==> src/rtl/cam2axis_pkg.sv <==
// Shared definitions for the multi-pixel camera-to-AXIS converter: FSM encoding,
// tuser bit positions and FIFO entry sizing.
package cam2axis_pkg;

  typedef enum logic [1:0] {
    ST_IDLE     = 2'd0,
    ST_SOF_PEND = 2'd1,
    ST_ACTIVE   = 2'd2
  } cam_state_e;

  localparam int SOF_BIT = 0;

  // Entry layout is {tuser, tlast, data}
  function automatic int fifo_entry_width(input int ppc, input int nch, input int cw, input int tuw);
    return ppc * nch * cw + 1 + tuw;
  endfunction

endpackage

==> src/rtl/cam2axis_sync_fifo.sv <==
// Single-clock first-word-fall-through FIFO with full/empty flags.
// A write to a full FIFO is still taken when a read frees a slot in the same cycle.
module cam2axis_sync_fifo #(
  parameter int WIDTH = 8,
  parameter int DEPTH = 32
) (
  input  logic             i_clk,
  input  logic             i_resetn,
  input  logic             i_wr_en,
  input  logic [WIDTH-1:0] i_wr_data,
  input  logic             i_rd_en,
  output logic [WIDTH-1:0] o_rd_data,
  output logic             o_empty,
  output logic             o_full
);
  localparam int AW = $clog2(DEPTH);
  localparam logic [AW:0] PTR_ONE = {{AW{1'b0}}, 1'b1};

  logic [WIDTH-1:0] mem [DEPTH];
  logic [AW:0]      wr_ptr_q, wr_ptr_d;
  logic [AW:0]      rd_ptr_q, rd_ptr_d;
  logic             do_rd;
  logic             do_wr;

  assign o_empty   = (wr_ptr_q == rd_ptr_q);
  assign o_full    = (wr_ptr_q[AW] != rd_ptr_q[AW]) && (wr_ptr_q[AW-1:0] == rd_ptr_q[AW-1:0]);
  assign do_rd     = i_rd_en && !o_empty;
  assign do_wr     = i_wr_en && (!o_full || do_rd);
  // Data is forced to zero while empty so the outputs read 0 out of reset
  assign o_rd_data = o_empty ? '0 : mem[rd_ptr_q[AW-1:0]];

  always_comb begin
    wr_ptr_d = wr_ptr_q;
    rd_ptr_d = rd_ptr_q;
    if (do_wr) wr_ptr_d = wr_ptr_q + PTR_ONE;
    if (do_rd) rd_ptr_d = rd_ptr_q + PTR_ONE;
  end

  always_ff @(posedge i_clk or negedge i_resetn) begin
    if (!i_resetn) begin
      wr_ptr_q <= '0;
      rd_ptr_q <= '0;
    end else begin
      wr_ptr_q <= wr_ptr_d;
      rd_ptr_q <= rd_ptr_d;
    end
  end

  always_ff @(posedge i_clk) begin
    if (do_wr) mem[wr_ptr_q[AW-1:0]] <= i_wr_data;
  end

endmodule

==> src/rtl/camera_to_axis_converter_mp.sv <==
// Camera stream (frame_start / data_valid / data) to AXI4-Stream video, PPC pixels per beat.
// Optional statistics outputs are enabled with CAM2AXIS_STATS_EN.
module camera_to_axis_converter_mp
  import cam2axis_pkg::*;
#(
  parameter int C_WIDTH      = 8,
  parameter int NUM_CHANNELS = 3,
  parameter int PPC          = 1,
  parameter int TUSER_WIDTH  = 1,
  parameter int FIFO_DEPTH   = 32,
  parameter int DIM_W        = 16
) (
  input  logic                                i_clk,
  input  logic                                i_resetn,
  input  logic                                i_frame_start,
  input  logic                                i_data_valid,
  input  logic [PPC*NUM_CHANNELS*C_WIDTH-1:0] i_data,
  input  logic [DIM_W-1:0]                    i_hres,
  input  logic [DIM_W-1:0]                    i_vres,
  output logic [PPC*NUM_CHANNELS*C_WIDTH-1:0] o_tdata,
  output logic                                o_tvalid,
  input  logic                                i_tready,
  output logic                                o_tlast,
  output logic [TUSER_WIDTH-1:0]              o_tuser,
  output logic                                o_overflow,
  output logic                                o_line_err,
`ifdef CAM2AXIS_STATS_EN
  output logic                                o_frame_err,
  output logic [31:0]                         o_frame_cnt,
  output logic [31:0]                         o_drop_cnt
`else
  output logic                                o_frame_err
`endif
);
  localparam int DATA_W  = PPC * NUM_CHANNELS * C_WIDTH;
  localparam int ENTRY_W = fifo_entry_width(PPC, NUM_CHANNELS, C_WIDTH, TUSER_WIDTH);
  localparam int PPC_SH  = $clog2(PPC);
  localparam logic [DIM_W-1:0] DIM_ONE = {{(DIM_W-1){1'b0}}, 1'b1};

  logic [1:0]             rst_sync_q, rst_sync_d;
  logic                   rst_n;
  cam_state_e             state_q, state_d;
  logic [DIM_W-1:0]       hbeats_q, hbeats_d;
  logic [DIM_W-1:0]       vres_q, vres_d;
  logic [DIM_W-1:0]       beat_cnt_q, beat_cnt_d;
  logic [DIM_W-1:0]       line_cnt_q, line_cnt_d;
  logic                   valid_prev_q, valid_prev_d;
  logic                   stg_vld_q, stg_vld_d;
  logic [ENTRY_W-1:0]     stg_entry_q, stg_entry_d;
  logic                   overflow_q, overflow_d;
  logic                   line_err_q, line_err_d;
  logic                   frame_err_q, frame_err_d;
  logic [TUSER_WIDTH-1:0] beat_tuser;
  logic                   beat_last;
  logic                   line_last;
  logic                   fifo_rd;
  logic                   fifo_empty;
  logic                   fifo_full;
  logic                   wr_drop;
  logic [ENTRY_W-1:0]     fifo_rd_data;

  // Reset asserts asynchronously but is released in step with the clock
  assign rst_sync_d = {rst_sync_q[0], 1'b1};
  always_ff @(posedge i_clk or negedge i_resetn) begin
    if (!i_resetn) rst_sync_q <= 2'b00;
    else           rst_sync_q <= rst_sync_d;
  end
  assign rst_n = rst_sync_q[1];

  assign beat_last = (beat_cnt_q == hbeats_q - DIM_ONE);
  assign line_last = (line_cnt_q + DIM_ONE == vres_q);

  always_comb begin
    beat_tuser          = '0;
    beat_tuser[SOF_BIT] = (state_q == ST_SOF_PEND);
  end

  always_comb begin
    state_d      = state_q;
    hbeats_d     = hbeats_q;
    vres_d       = vres_q;
    beat_cnt_d   = beat_cnt_q;
    line_cnt_d   = line_cnt_q;
    valid_prev_d = i_data_valid;
    stg_vld_d    = 1'b0;
    stg_entry_d  = {beat_tuser, beat_last, i_data};
    overflow_d   = overflow_q | wr_drop;
    line_err_d   = line_err_q;
    frame_err_d  = frame_err_q;

    if (i_frame_start) begin
      // frame_start wins over a coincident beat, which is discarded
      state_d    = ST_SOF_PEND;
      hbeats_d   = i_hres >> PPC_SH;
      vres_d     = i_vres;
      beat_cnt_d = '0;
      line_cnt_d = '0;
      if (state_q == ST_ACTIVE) frame_err_d = 1'b1;
    end else if (state_q != ST_IDLE) begin
      if (i_data_valid) begin
        stg_vld_d = 1'b1;
        state_d   = ST_ACTIVE;
        if (beat_last) begin
          beat_cnt_d = '0;
          if (line_last) begin
            line_cnt_d = '0;
            state_d    = ST_IDLE;
          end else begin
            line_cnt_d = line_cnt_q + DIM_ONE;
          end
        end else begin
          beat_cnt_d = beat_cnt_q + DIM_ONE;
        end
      end else if (valid_prev_q && (beat_cnt_q != '0)) begin
        // short line: restart the beat count, no tlast is invented
        line_err_d = 1'b1;
        beat_cnt_d = '0;
      end
    end
  end

  always_ff @(posedge i_clk or negedge rst_n) begin
    if (!rst_n) begin
      state_q      <= ST_IDLE;
      hbeats_q     <= '0;
      vres_q       <= '0;
      beat_cnt_q   <= '0;
      line_cnt_q   <= '0;
      valid_prev_q <= 1'b0;
      stg_vld_q    <= 1'b0;
      stg_entry_q  <= '0;
      overflow_q   <= 1'b0;
      line_err_q   <= 1'b0;
      frame_err_q  <= 1'b0;
    end else begin
      state_q      <= state_d;
      hbeats_q     <= hbeats_d;
      vres_q       <= vres_d;
      beat_cnt_q   <= beat_cnt_d;
      line_cnt_q   <= line_cnt_d;
      valid_prev_q <= valid_prev_d;
      stg_vld_q    <= stg_vld_d;
      stg_entry_q  <= stg_entry_d;
      overflow_q   <= overflow_d;
      line_err_q   <= line_err_d;
      frame_err_q  <= frame_err_d;
    end
  end

  assign fifo_rd = o_tvalid && i_tready;
  assign wr_drop = stg_vld_q && fifo_full && !fifo_rd;

  cam2axis_sync_fifo #(
    .WIDTH (ENTRY_W),
    .DEPTH (FIFO_DEPTH)
  ) u_fifo (
    .i_clk     (i_clk),
    .i_resetn  (rst_n),
    .i_wr_en   (stg_vld_q),
    .i_wr_data (stg_entry_q),
    .i_rd_en   (fifo_rd),
    .o_rd_data (fifo_rd_data),
    .o_empty   (fifo_empty),
    .o_full    (fifo_full)
  );

  assign o_tvalid    = !fifo_empty;
  assign o_tdata     = fifo_rd_data[DATA_W-1:0];
  assign o_tlast     = fifo_rd_data[DATA_W];
  assign o_tuser     = fifo_rd_data[DATA_W+1 +: TUSER_WIDTH];
  assign o_overflow  = overflow_q;
  assign o_line_err  = line_err_q;
  assign o_frame_err = frame_err_q;

`ifdef CAM2AXIS_STATS_EN
  logic [31:0] frame_cnt_q, frame_cnt_d;
  logic [31:0] drop_cnt_q, drop_cnt_d;
  logic        frame_done;

  assign frame_done = !i_frame_start && (state_q != ST_IDLE) && i_data_valid && beat_last && line_last;

  always_comb begin
    frame_cnt_d = frame_cnt_q;
    drop_cnt_d  = drop_cnt_q;
    if (frame_done) frame_cnt_d = frame_cnt_q + 32'd1;
    if (wr_drop && (drop_cnt_q != '1)) drop_cnt_d = drop_cnt_q + 32'd1;
  end

  always_ff @(posedge i_clk or negedge rst_n) begin
    if (!rst_n) begin
      frame_cnt_q <= '0;
      drop_cnt_q  <= '0;
    end else begin
      frame_cnt_q <= frame_cnt_d;
      drop_cnt_q  <= drop_cnt_d;
    end
  end

  assign o_frame_cnt = frame_cnt_q;
  assign o_drop_cnt  = drop_cnt_q;
`endif

endmodule

==> config.mk <==
export PLATFORM = ihp-sg13g2
export DESIGN_NAME = camera_to_axis_converter_mp
export DESIGN_NICKNAME = d
export VERILOG_FILES = /design/src/rtl/cam2axis_pkg.sv /design/src/rtl/cam2axis_sync_fifo.sv /design/src/rtl/camera_to_axis_converter_mp.sv
export SDC_FILE = /design/constraint.sdc
export NUM_CORES = 1
export LEC_CHECK = 0
export BUFFER_PORTS_ARGS = -buffer_cell sg13g2_buf_2
export CORE_UTILIZATION = 50
export DETAILED_ROUTE_END_ITERATION = 16
export GPL_ROUTABILITY_DRIVEN = 0
export PLACE_DENSITY = 0.67
export SLEW_MARGIN = 40
export SYNTH_ARGS = -nofsm -noshare
export SYNTH_HDL_FRONTEND = slang
export SYNTH_SLANG_ARGS = --single-unit
==> constraint.sdc <==
create_clock -name i_clk -period 6.93 [get_ports i_clk]
set_clock_uncertainty 0.2 [all_clocks]
set_input_delay 1.386 -clock i_clk [delete_from_list [all_inputs] [get_ports i_clk]]
set_output_delay 1.386 -clock i_clk [all_outputs]
set_load 0.05 [all_outputs]
== After elaboration in Yosys (flattened, before gate mapping) ==
Memory sizes are Yosys's and may differ from the RTL's.
Cells that the tools add are included.
Storage, ports and cells
  flip-flop bits (word level): 111
  bits in latches: 0
  RAM bits: 832
  bits in read-only memories: 0
  output and inout bits: 30
  word-level logic and storage cells: 73
  memories: 1
Memory list
  u_fifo.mem: words 32, width 26, rd ports 1, clocked after Yosys merged registers in 0, write ports 1, line cam2axis_sync_fifo.sv:19  | logic [WIDTH-1:0] mem [DEPTH];
Cells by class
  add/subtract/negate cells: 5
  $mul: 0
  div/mod/pow operators: 0
  magnitude comparators: 0
  equality and inequality tests: 7
  shift operators: 0
  muxes and demuxes: 21
  bitwise gates (word level): 3
  reductions and logical operators: 22
Operators by type and width (number)
  $mux 16: 10
  $add 16x1->16 const B: 2
  $eq 16x16->1: 2
  $mux 26: 1
  $reduce_bool 16->1: 1
  $sub 16x1->16 const B: 1
  $add 6x1->6 const B: 2
  $mux 2: 5
  $reduce_bool 2->1: 4
  $logic_and 1x1->1: 7
  $eq 6x6->1: 1
  $reduce_and 2->1: 3
  $eq 5x5->1: 1
  $mux 1: 5
  $reduce_and 4->1: 1
  $logic_not 1->1: 3
  $reduce_and 3->1: 1
  $reduce_bool 3->1: 1
  $eq 2x1->1 const B: 1
  $eq 2x2->1 const B: 1
  $not 1->1: 2
  $logic_or 1x1->1: 1
  $ne 1x1->1: 1
  $or 1x1->1: 1

== Depth between registers and ports, before layout ==
Gate-level depths: netlist of the first run.
  depth after elaboration: 8
  mapped depth: 15
  gate-level depth less buffers: 8

== Hierarchy ==
From an unflattened synthesis of the first run, not the netlist that was laid out.
Second synthesis, totals
  cells, all modules: 3453
  area total of the unflattened synthesis: 82556.0 um2
Modules (own cells, without submodules)
  cam2axis_sync_fifo: times used 1, cells an instance 2957, area an instance 73384.8 um2
  camera_to_axis_converter_mp: times used 1, cells an instance 496, area an instance 9171.1 um2

== Worst setup path before layout of the first run ==
No wires, ideal clock.
  path type: register to output
  start: reg u_fifo.rd_ptr_q[0]
  end: out o_tdata[10]
  data arrival time: 1644 ps
  required time: 5344 ps
  slack: 3700 ps
  cell stages (with the launch flop): 9
  cell sequence: dfrbpq_1 buf_1 buf_1 buf_2 buf_1 mux4_1 mux4_1 nand2_1 a21oi_1
On the way
  longest elaborated chain between the ends: 2
Ends and longest elaborated chain
  start: declaration: line cam2axis_sync_fifo.sv:21  | logic [AW:0] rd_ptr_q, rd_ptr_d;
  start signal: assignment: line cam2axis_sync_fifo.sv:45  | rd_ptr_q <= rd_ptr_d;
  $mem_v2 32x26 / $eq 6x6->1 (equally long branches)
  $mux 26 (*): line cam2axis_sync_fifo.sv:30  | assign o_rd_data = o_empty ? '0 : mem[rd_ptr_q[AW-1:0]];
  end: declaration: line camera_to_axis_converter_mp.sv:20  | output logic [PPC*NUM_CHANNELS*C_WIDTH-1:0] o_tdata,
Mark *: on every way between the ends. The rest lies on a longest branch, timed or not.

== Worst setup path in the final report of the first run ==
  start: reg u_fifo.rd_ptr_q[0]
  end: out o_tdata[2]
Same word-level chain as after synthesis.

==> results_dict.tcl, run 1 <==
set metrics [dict create \
    grt_pass1_vias 27866 \
    grtUsageTotal_pct 10.32 \
    clkTransAtPathRegs_ns 0.02 \
    grt_pass1_wl_um 226600 \
    initial_core_util_pct 50.50 \
    via_per_inst 6.330 \
    ant_nets 0 \
    coreArea_um2 158500 \
    wl_um 152200 \
    crit_type "flip-flop to primary output" \
    final_util_pct 59.49 \
    cp_cell_sequence "buf_1 > buf_1 > buf_1 > buf_1 > mux4_1 > mux4_1 > nand2_1 > a21oi_1 > buf_2" \
    post_cts_resized 0 \
    n_tap_cell 0 \
    drc 0 \
    fp.dieW_um 435.1 \
    crit_arrival_ns 2.96 \
    syn_area_per_cell_um2 27.26 \
    cp_max_fo 8 \
    dp_hpwl_um 110600 \
    routed-wl-metal4_um 3104 \
    violations "fanout limit" \
    clock_latency_ns 0.40 \
    synth_top_area_share_pct 57.72 \
    clock-sinks 943 \
    finalCritPeriodShare_pct 65.63 \
    slew_headroom_pct 59.59 \
    vias 25572 \
    synth_cells 2936 \
    clockRootBuffer "buf_16" \
    wl_per_cell_um 37.68 \
    worst_pin_slew_ns 1.013 \
    p_per_area_nw_per_um2 200.7 \
    final_cells 4040 \
    synth_ff_type "dfrbpq_1" \
    grt_max_degree 17 \
    drive_above_1_share_pct 7.005 \
    die_area_um2 189300 \
    synth_top_cell_by_area "dfrbpq_1" \
    ys_warn_count 1 \
    required_ns 5.34 \
    ys_ff_latch 943 \
    crit_top_cell "buf_1" \
    pin_count 91 \
    maxCapViolCount 0 \
    yosysSeqAreaShare_pct 57.72 \
    h-tree-depth 5 \
    p_leak_nw 4702 \
    setup_violations 0 \
    startpoint_type "flip-flop" \
    clockBufferDepth 4 \
    fp-row-count 105 \
    outcome "complete, but fails checks" \
    drtIter0Drc 1283 \
    drv_fanout 1 \
    dr.pass1.iters 5 \
    wl_metal2_um 80820 \
    cts_buffers 167 \
    syn_to_final_growth_pct 17.82 \
    worst_setup_path_end_kind "primary output" \
    critPathMaxStageDelay_ns 0.39 \
    min_period_ns 4.548 \
    whs_ns 0.08536 \
    fmax_mhz 219.9 \
    grt_overflow 0 \
    synth_area_um2 80040 \
    cts_tree "done" \
    diodes 0 \
    slowest_stage "buf_1" \
    ys_types 36 \
    wl_metal3_um 68200 \
    antenna_found_initial 1 \
    die_h_um 435.1 \
    ir_drop_mv 3.158 \
    synth_area_leaders "dfrbpq_1 (58%), mux2_1 (20%), mux4_1 (12%)" \
    tns_ns 0 \
    hold_viol_final 0 \
    hp-class "flip-flop to flip-flop" \
    fin_nets 4092 \
    port_buffers 90 \
    final_max_slew_viol_count 0 \
    rsz0062_at_grt "false" \
    r2r_setup_slack_ns 3.84 \
    numPlacedInstances 3861 \
]
## metrics by stage
| stage | setup WS [ns] | total power [mW] | area, µm² |
|---|---|---|---|
| after global placement | 2.743 | 13.43 | 86240 |
| after CTS | 2.324 | 18.95 | 94290 |
| final | 2.382 | 18.92 | 94300 |
| after detailed placement | 2.633 | 13.52 | 86240 |
| after global routing | 2.134 | 19.47 | 94300 |
| after floorplan | 3.701 | 12.65 | 86080 |
## flip-flops by register name, summed over array words and instances, names as in the netlist
| signal | flops |
|---|---|
| line_cnt_q | 16 |
| state_q | 2 |
| u_fifo.rd_ptr_q | 6 |
| stg_entry_q | 26 |
| o_frame_err | 1 |
| o_overflow | 1 |
| vres_q | 16 |
| u_fifo.wr_ptr_q | 6 |
| o_line_err | 1 |
| rst_sync_q | 2 |
| hbeats_q | 16 |
| beat_cnt_q | 16 |
| valid_prev_q | 1 |
| u_fifo.mem | 832 |
| stg_vld_q | 1 |
## per-layer routing
layer | GRT usage [%] | share of wire [%] | vias up
Metal1 | - | - | 13084
Metal2 | 24.82 | 53 | 12102
Metal5 | 0 | 0.058 | -
Metal4 | 0.4202 | 2.0 | 12
Metal3 | 16.79 | 45 | 374
## synthesized netlist by cell type (29+ instances only)
cell type and instances:
inv_1 31, xnor2_1 30, o21ai_1 29, buf_2 75, buf_1 220, buf_4 48, mux2_1 865, nand2_1 89
a21oi_1 32, nor2_1 67, mux4_1 262, dfrbpq_1 943
## timing repair
action	CTS	global route
hold buffers	1	0
hold endpoints to repair	1	0
setup endpoints to repair	0	0
setup buffers	0	0
## worst max-delay path, delay by kind of cell, from the launching register on
kind                   cells  cell delay (ns)
buffers and inverters      5             1.58
multiplexers               2             0.54
flip-flops                 1             0.25
AO/OA/AOI/OAI              1             0.12
AND/OR/NAND/NOR            1             0.06
## layout by cell type (no fill, tap or decap), types with 5 or more instances in the layout
cell type and count:
nor4_1 19, buf_2 97, nand4_1 11, a221oi_1 6, buf_16 177, inv_1 32, or2_1 11, o21ai_1 29
and2_1 11, xnor2_1 30, tiehi 833, and3_1 5, buf_1 349, xor2_1 25, nand3b_1 14, mux2_1 865
nand3_1 25, nor2_1 67, a21oi_1 32, a21o_1 5, nand2_1 89, mux4_1 262, or4_1 10, nand2b_1 13
nor3_1 23, nor2b_1 22, a22oi_1 18, dfrbpq_1 943
## final timing paths
check,startpoint,cells after the start,endpoint
min reg2reg,o_frame_err$_DFFE_PN0P_,1,o_frame_err$_DFFE_PN0P_
min in group asynchronous,rst_sync_q[1]$_DFF_PN0_,0,stg_entry_q[22]$_DFF_PN0_
max,u_fifo.rd_ptr_q[0]$_DFFE_PN0P_,9,o_tdata[2]
max in group asynchronous,rst_sync_q[1]$_DFF_PN0_,6,stg_entry_q[0]$_DFF_PN0_
min,o_frame_err$_DFFE_PN0P_,1,o_frame_err$_DFFE_PN0P_
max reg2reg,u_fifo.rd_ptr_q[1]$_DFFE_PN0P_,10,u_fifo.mem[7][2]$_DFFE_PP_
## report_power, final
part,internal [mW],switching (mW),total [mW]
Combinational,2.49,1.50,3.99
Clock,3.71,1.72,5.44
Sequential,9.02,0.470,9.49
Total,15.2,3.69,18.9
## kinds of logic (layout without fill, tap and decap cells)
family	Yosys count	in the layout	share of synthesized area, %
AO/OA/AOI/OAI	90	90	1.124
XOR/XNOR	55	55	0.9974
buffers and inverters	384	656	4.275
flip-flops	943	943	57.72
multiplexers	1127	1127	32.08
other	1	833	0.009068
AND/OR/NAND/NOR	336	336	3.795
## layout make-up
class / instances / area (µm²)
tie: 833 / 6046
timing repair buffer: 447 / 3429
inverter: 31 / 168.7
clock buffer: 177 / 8029
clock inverter: 1 / 5.443
fill: 7323 / 64210
sequential: 943 / 46200
multi-input combinational: 1608 / 30420
Power figures use the tool's default switching activity.
==> run 2, diff against run 1 <==
- clock period: 6.93 -> 4.4 ns (I/O delays scaled with it)
==> run 2 against run 1 <==
Against the previous run: the run still ends with fanout limit unresolved; sequential power increased by 58%; sequential cell count unchanged; final cell count grew 0.42%; combinational power grew 58%; first-iteration DRC count increased by 22%; highest routed layer unchanged.
==> results_dict.tcl, run 2 (synthesis gave the netlist of run 1 again) <==
set metrics [dict create \
    fmax_mhz 267.8 \
    diodes 0 \
    dp_hpwl_um 110100 \
    clockBufferDepth 4 \
    crit_type "flip-flop to primary output" \
    ant_nets 0 \
    final_max_slew_viol_count 0 \
    fin_nets 4109 \
    startpoint_type "flip-flop" \
    p_leak_nw 4696 \
    routed-wl-metal4_um 2481 \
    coreArea_um2 158500 \
    finalCritPeriodShare_pct 84.87 \
    vias 25747 \
    clockRootBuffer "buf_16" \
    pre_cts_slack_ns 1.087 \
    grt_pass1_wl_um 225800 \
    grt_max_degree 17 \
    cp_cell_sequence "buf_1 > buf_1 > buf_1 > buf_1 > mux4_1 > mux4_1 > nand2_1 > a21oi_1 > buf_2" \
    clock_latency_ns 0.40 \
    wl_metal3_um 69460 \
    pin_count 91 \
    die_h_um 435.1 \
    port_buffers 90 \
    fp.dieW_um 435.1 \
    grt_pass1_vias 27864 \
    largest_reg_flops 832 \
    drc 0 \
    crit_arrival_ns 2.65 \
    clkTransAtPathRegs_ns 0.02 \
    n_tap_cell 0 \
    hp-class "flip-flop to flip-flop" \
    cp_max_fo 8 \
    ir_drop_mv 4.746 \
    via_per_inst 6.346 \
    initial_core_util_pct 50.50 \
    h-tree-depth 5 \
    p_per_area_nw_per_um2 315.7 \
    p_sw_mw 5.848 \
    worst_setup_path_end_kind "primary output" \
    slew_headroom_pct 63.33 \
    hold_viol_final 0 \
    crit_family "buffers and inverters" \
    drive_above_1_share_pct 8.109 \
    clockPowerShare_pct 28.7 \
    syn_to_final_growth_pct 18.11 \
    drv_fanout 1 \
    wl_um 152900 \
    final_util_pct 59.64 \
    violations "fanout limit" \
    min_period_ns 3.734 \
    combPwrFrac_pct 21.1 \
    worst_pin_slew_ns 0.9195 \
    dr.pass1.iters 5 \
    clock-sinks 943 \
    grt_overflow 0 \
    cts_tree "done" \
    setup_violations 0 \
    slowest_stage "dfrbpq_1" \
    setup_ws_ns 0.6655 \
    die_area_um2 189300 \
    wl_per_cell_um 37.68 \
    final_common_cell "dfrbpq_1" \
    wl_metal2_um 80740 \
    path_buf_inv 5 \
    p_seq_share_pct 50.2 \
    post_cts_resized 0 \
    tns_ns 0 \
    required_ns 3.32 \
    crit_top_cell "buf_1" \
    grtUsageTotal_pct 10.31 \
    final_cell_mix "dfrbpq_1 (943), mux2_1 (865), tiehi (833), buf_1 (319), mux4_1 (262)" \
    critPathMaxStageDelay_ns 0.37 \
    antenna_found_initial 0 \
    maxCapViolCount 0 \
    switching_share_pct 19.60 \
    fp-row-count 105 \
    rsz0062_at_grt "false" \
    power.internal_mw 23.99 \
    drtIter0Drc 1559 \
    outcome "complete, but fails checks" \
    cts_buffers 167 \
]
[run 2: path summary, 6_finish.rpt]
check / start / to / slack [ns] / cells past startpoint
min in group asynchronous: rst_sync_q[1]$_DFF_PN0_ / stg_entry_q[11]$_DFF_PN0_ / 0.33 / 0
min: o_frame_err$_DFFE_PN0P_ / o_frame_err$_DFFE_PN0P_ / 0.09 / 1
max reg2reg: u_fifo.rd_ptr_q[4]$_DFFE_PN0P_ / u_fifo.mem[15][3]$_DFFE_PP_ / 1.33 / 11
max: u_fifo.rd_ptr_q[1]$_DFFE_PN0P_ / o_tdata[1] / 0.67 / 9
min reg2reg: o_frame_err$_DFFE_PN0P_ / o_frame_err$_DFFE_PN0P_ / 0.09 / 1
max in group asynchronous: rst_sync_q[1]$_DFF_PN0_ / stg_entry_q[3]$_DFF_PN0_ / 2.56 / 3
[run 2: timing repair]
item,4_1_cts,5_1_grt
hold endpoints to repair,1,0
hold buffers,1,0
setup buffers,0,0
endpoints found under the setup margin,0,0
[run 2: worst register-to-register path, delay by kind of cell, from the launching register on]
kind | cells | stage delay, ns
xor gates and xnor gates | 1 | 0.16
muxes | 1 | 0.25
buffers and inverters | 3 | 0.90
DFF | 1 | 0.30
and+or+nand+nor | 6 | 1.14
[run 2: layout make-up]
class,instances,area [µm²]
clock buffer,177,8029
clock inverter,1,5.443
fill,7339,63970
inverter,31,168.7
multi-input combinational,1608,30410
sequential,943,46200
tie,833,6046
timing repair buffer,464,3676
[run 2: through the flow]
stage                     hold WS, ns  power (mW)  instances  instance area, µm²
after floorplan              -0.01642       19.92       3768               86080
after global placement       -0.01419       21.18       3878               86480
after detailed placement     -0.01578       21.31       3878               86480
after CTS                     0.09098       29.88       4057               94530
after global routing           0.1035       30.67       4057               94530
final                         0.08801       29.84       4057               94530
[run 2: power by group through the flow]
stage | logic, mW | clock network (mW) | registers, mW
CTS | 6.30 | 8.61 | 15.0
detailed placement | 6.25 | 0 | 15.1
global placement | 6.19 | 0 | 15.0
floorplan | 5.22 | 0 | 14.7
finish | 6.30 | 8.57 | 15.0
global route | 6.64 | 8.93 | 15.1
[run 2: metal layers]
metal	part of all wire (%)	up-vias	track usage, %
Metal1	-	13125	-
Metal2	53	12187	24.73
Metal3	45	403	17.07
Metal4	1.6	32	0.08799
Metal5	0.12	-	0.007175
==> run 3, diff against run 2 <==
- clock period: 4.4 -> 3.55 ns (I/O delays scaled with it)
==> run 3 against run 2 <==
Against the previous run: the flow still finishes with violations (fanout limit); first-iteration DRC count is 15% lower; sequential power is 23% higher; hold slack worse by 0.0066 ns; via count is 0.20% higher; die area stayed put; combinational power is 25% higher; count of clock-buffer cells in the layout stayed put; non-clock buffer count is 35 higher; routed wire length is 1.7% higher; highest routed layer is now Metal4.
==> results_dict.tcl, run 3 (synthesis gave the netlist of run 1 again) <==
set metrics [dict create \
    hp-class "flip-flop to flip-flop" \
    whs_ns 0.08145 \
    cts_buffers 167 \
    diodes 0 \
    ant_nets 0 \
    final_cells 4092 \
    post_cts_resized 0 \
    finalCritPeriodShare_pct 92.25 \
    final_max_slew_viol_count 0 \
    clock_latency_ns 0.40 \
    ir_drop_mv 10.75 \
    p_per_area_nw_per_um2 390.1 \
    worst_pin_slew_ns 0.8714 \
    grt_pass1_vias 28072 \
    fin_nets 4144 \
    fp-row-count 105 \
    setup_violations 0 \
    initial_core_util_pct 50.50 \
    violations "fanout limit" \
    die_h_um 435.1 \
    h-tree-depth 5 \
    grt_overflow 0 \
    grt_max_degree 17 \
    n_tap_cell 0 \
    fmax_mhz 305.4 \
    min_period_ns 3.275 \
    vias 25798 \
    grtUsageTotal_pct 10.50 \
    clockBufferDepth 4 \
    syn_to_final_growth_pct 18.63 \
    clkTransAtPathRegs_ns 0.03 \
    rsz0062_at_grt "false" \
    wl_um 155400 \
    dp_hpwl_um 113300 \
    wl_per_cell_um 37.98 \
    final_cell_mix "dfrbpq_1 (943), mux2_1 (865), tiehi (833), buf_1 (332), mux4_1 (262)" \
    hold_viol_final 0 \
    clockRootBuffer "buf_16" \
    drive_above_1_share_pct 8.578 \
    maxCapViolCount 0 \
    die_area_um2 189300 \
    port_buffers 90 \
    drv_fanout 1 \
    cp_max_fo 7 \
    drtIter0Drc 1324 \
    coreArea_um2 158500 \
    final_util_pct 59.90 \
    dr.pass1.iters 5 \
    cts_tree "done" \
    numPlacedInstances 3913 \
    antenna_found_initial 0 \
    final_common_cell "dfrbpq_1" \
    cts_setup_buffers 0 \
    pin_count 91 \
    worst_setup_path_end_kind "primary output" \
    grt_pass1_wl_um 228600 \
    startpoint_type "flip-flop" \
    largest_reg_flops 832 \
    required_ns 2.64 \
    p_leak_nw 4692 \
    clock-sinks 943 \
    drc 0 \
    crit_arrival_ns 2.36 \
    tns_ns 0 \
    fp.dieW_um 435.1 \
    via_per_inst 6.304 \
    crit_type "flip-flop to primary output" \
    fillers 7247 \
    slew_headroom_pct 65.25 \
    outcome "complete, but fails checks" \
]
[run 3: final timing paths]
| check | slack (ns) | to | from | cells past startpoint |
|---|---|---|---|---|
| min in group asynchronous | 0.28 | rst_sync_q[0]$_DFF_PN0_ | i_resetn | 1 |
| max in group asynchronous | 1.89 | stg_entry_q[7]$_DFF_PN0_ | rst_sync_q[1]$_DFF_PN0_ | 3 |
| worst max-delay path | 0.28 | o_tdata[11] | u_fifo.rd_ptr_q[1]$_DFFE_PN0P_ | 8 |
| worst min register to register | 0.08 | u_fifo.wr_ptr_q[5]$_DFFE_PN0P_ | u_fifo.wr_ptr_q[5]$_DFFE_PN0P_ | 1 |
| worst max register to register | 0.76 | u_fifo.mem[24][10]$_DFFE_PP_ | u_fifo.rd_ptr_q[0]$_DFFE_PN0P_ | 9 |
| worst min-delay path | 0.08 | u_fifo.wr_ptr_q[5]$_DFFE_PN0P_ | u_fifo.wr_ptr_q[5]$_DFFE_PN0P_ | 1 |
[run 3: metal layers]
layer	global-route usage, %	vias to the layer above	wire length [µm]
Metal1	-	13192	-
Metal2	25.22	12211	82870
Metal3	17.18	395	69560
Metal4	0.3278	0	2994
Metal5	0	-	0
[run 3: critical path, cell delays in order, from the launching register on]
cell      delay (ns)
dfrbpq_1        0.33
buf_1           0.31
buf_1           0.29
buf_1           0.25
mux4_1          0.19
mux4_1          0.25
nand2_1         0.07
a21oi_1         0.09
buf_2           0.17
[run 3: layout make-up]
| class | instances | area (µm²) | area share (%) |
|---|---|---|---|
| repair buffers | 499 | 4093 | 4.311 |
| clock inverters | 1 | 5.443 | 0.005733 |
| flip-flops and latches | 943 | 46200 | 48.65 |
| inverters | 31 | 168.7 | 0.1777 |
| tie cells | 833 | 6046 | 6.367 |
| clock buffers | 177 | 8029 | 8.456 |
| multi-input cells | 1608 | 30410 | 32.03 |
[run 3: metrics by stage]
| stage | setup WS (ns) | power [mW] | area (µm²) |
|---|---|---|---|
| 2_1_floorplan | 0.9965 | 24.69 | 86080 |
| 3_3_place_gp | 0.5327 | 26.31 | 86900 |
| 3_5_place_dp | 0.5603 | 26.49 | 86900 |
| 4_1_cts | 0.1919 | 37.10 | 94950 |
| 5_1_grt | 0.04774 | 38.06 | 94950 |
| 6_report | 0.2752 | 37.04 | 94950 |
[run 3: what timing repair did]
action | CTS | global route
endpoints found under the hold margin | 1 | 0
endpoints found under the setup margin | 0 | 0
hold buffers | 1 | 0
[run 3: power by group]
part / switching, mW / internal, mW
Clock: 3.37 / 7.25
Combinational: 2.98 / 4.91
Sequential: 0.917 / 17.6
Total: 7.27 / 29.8
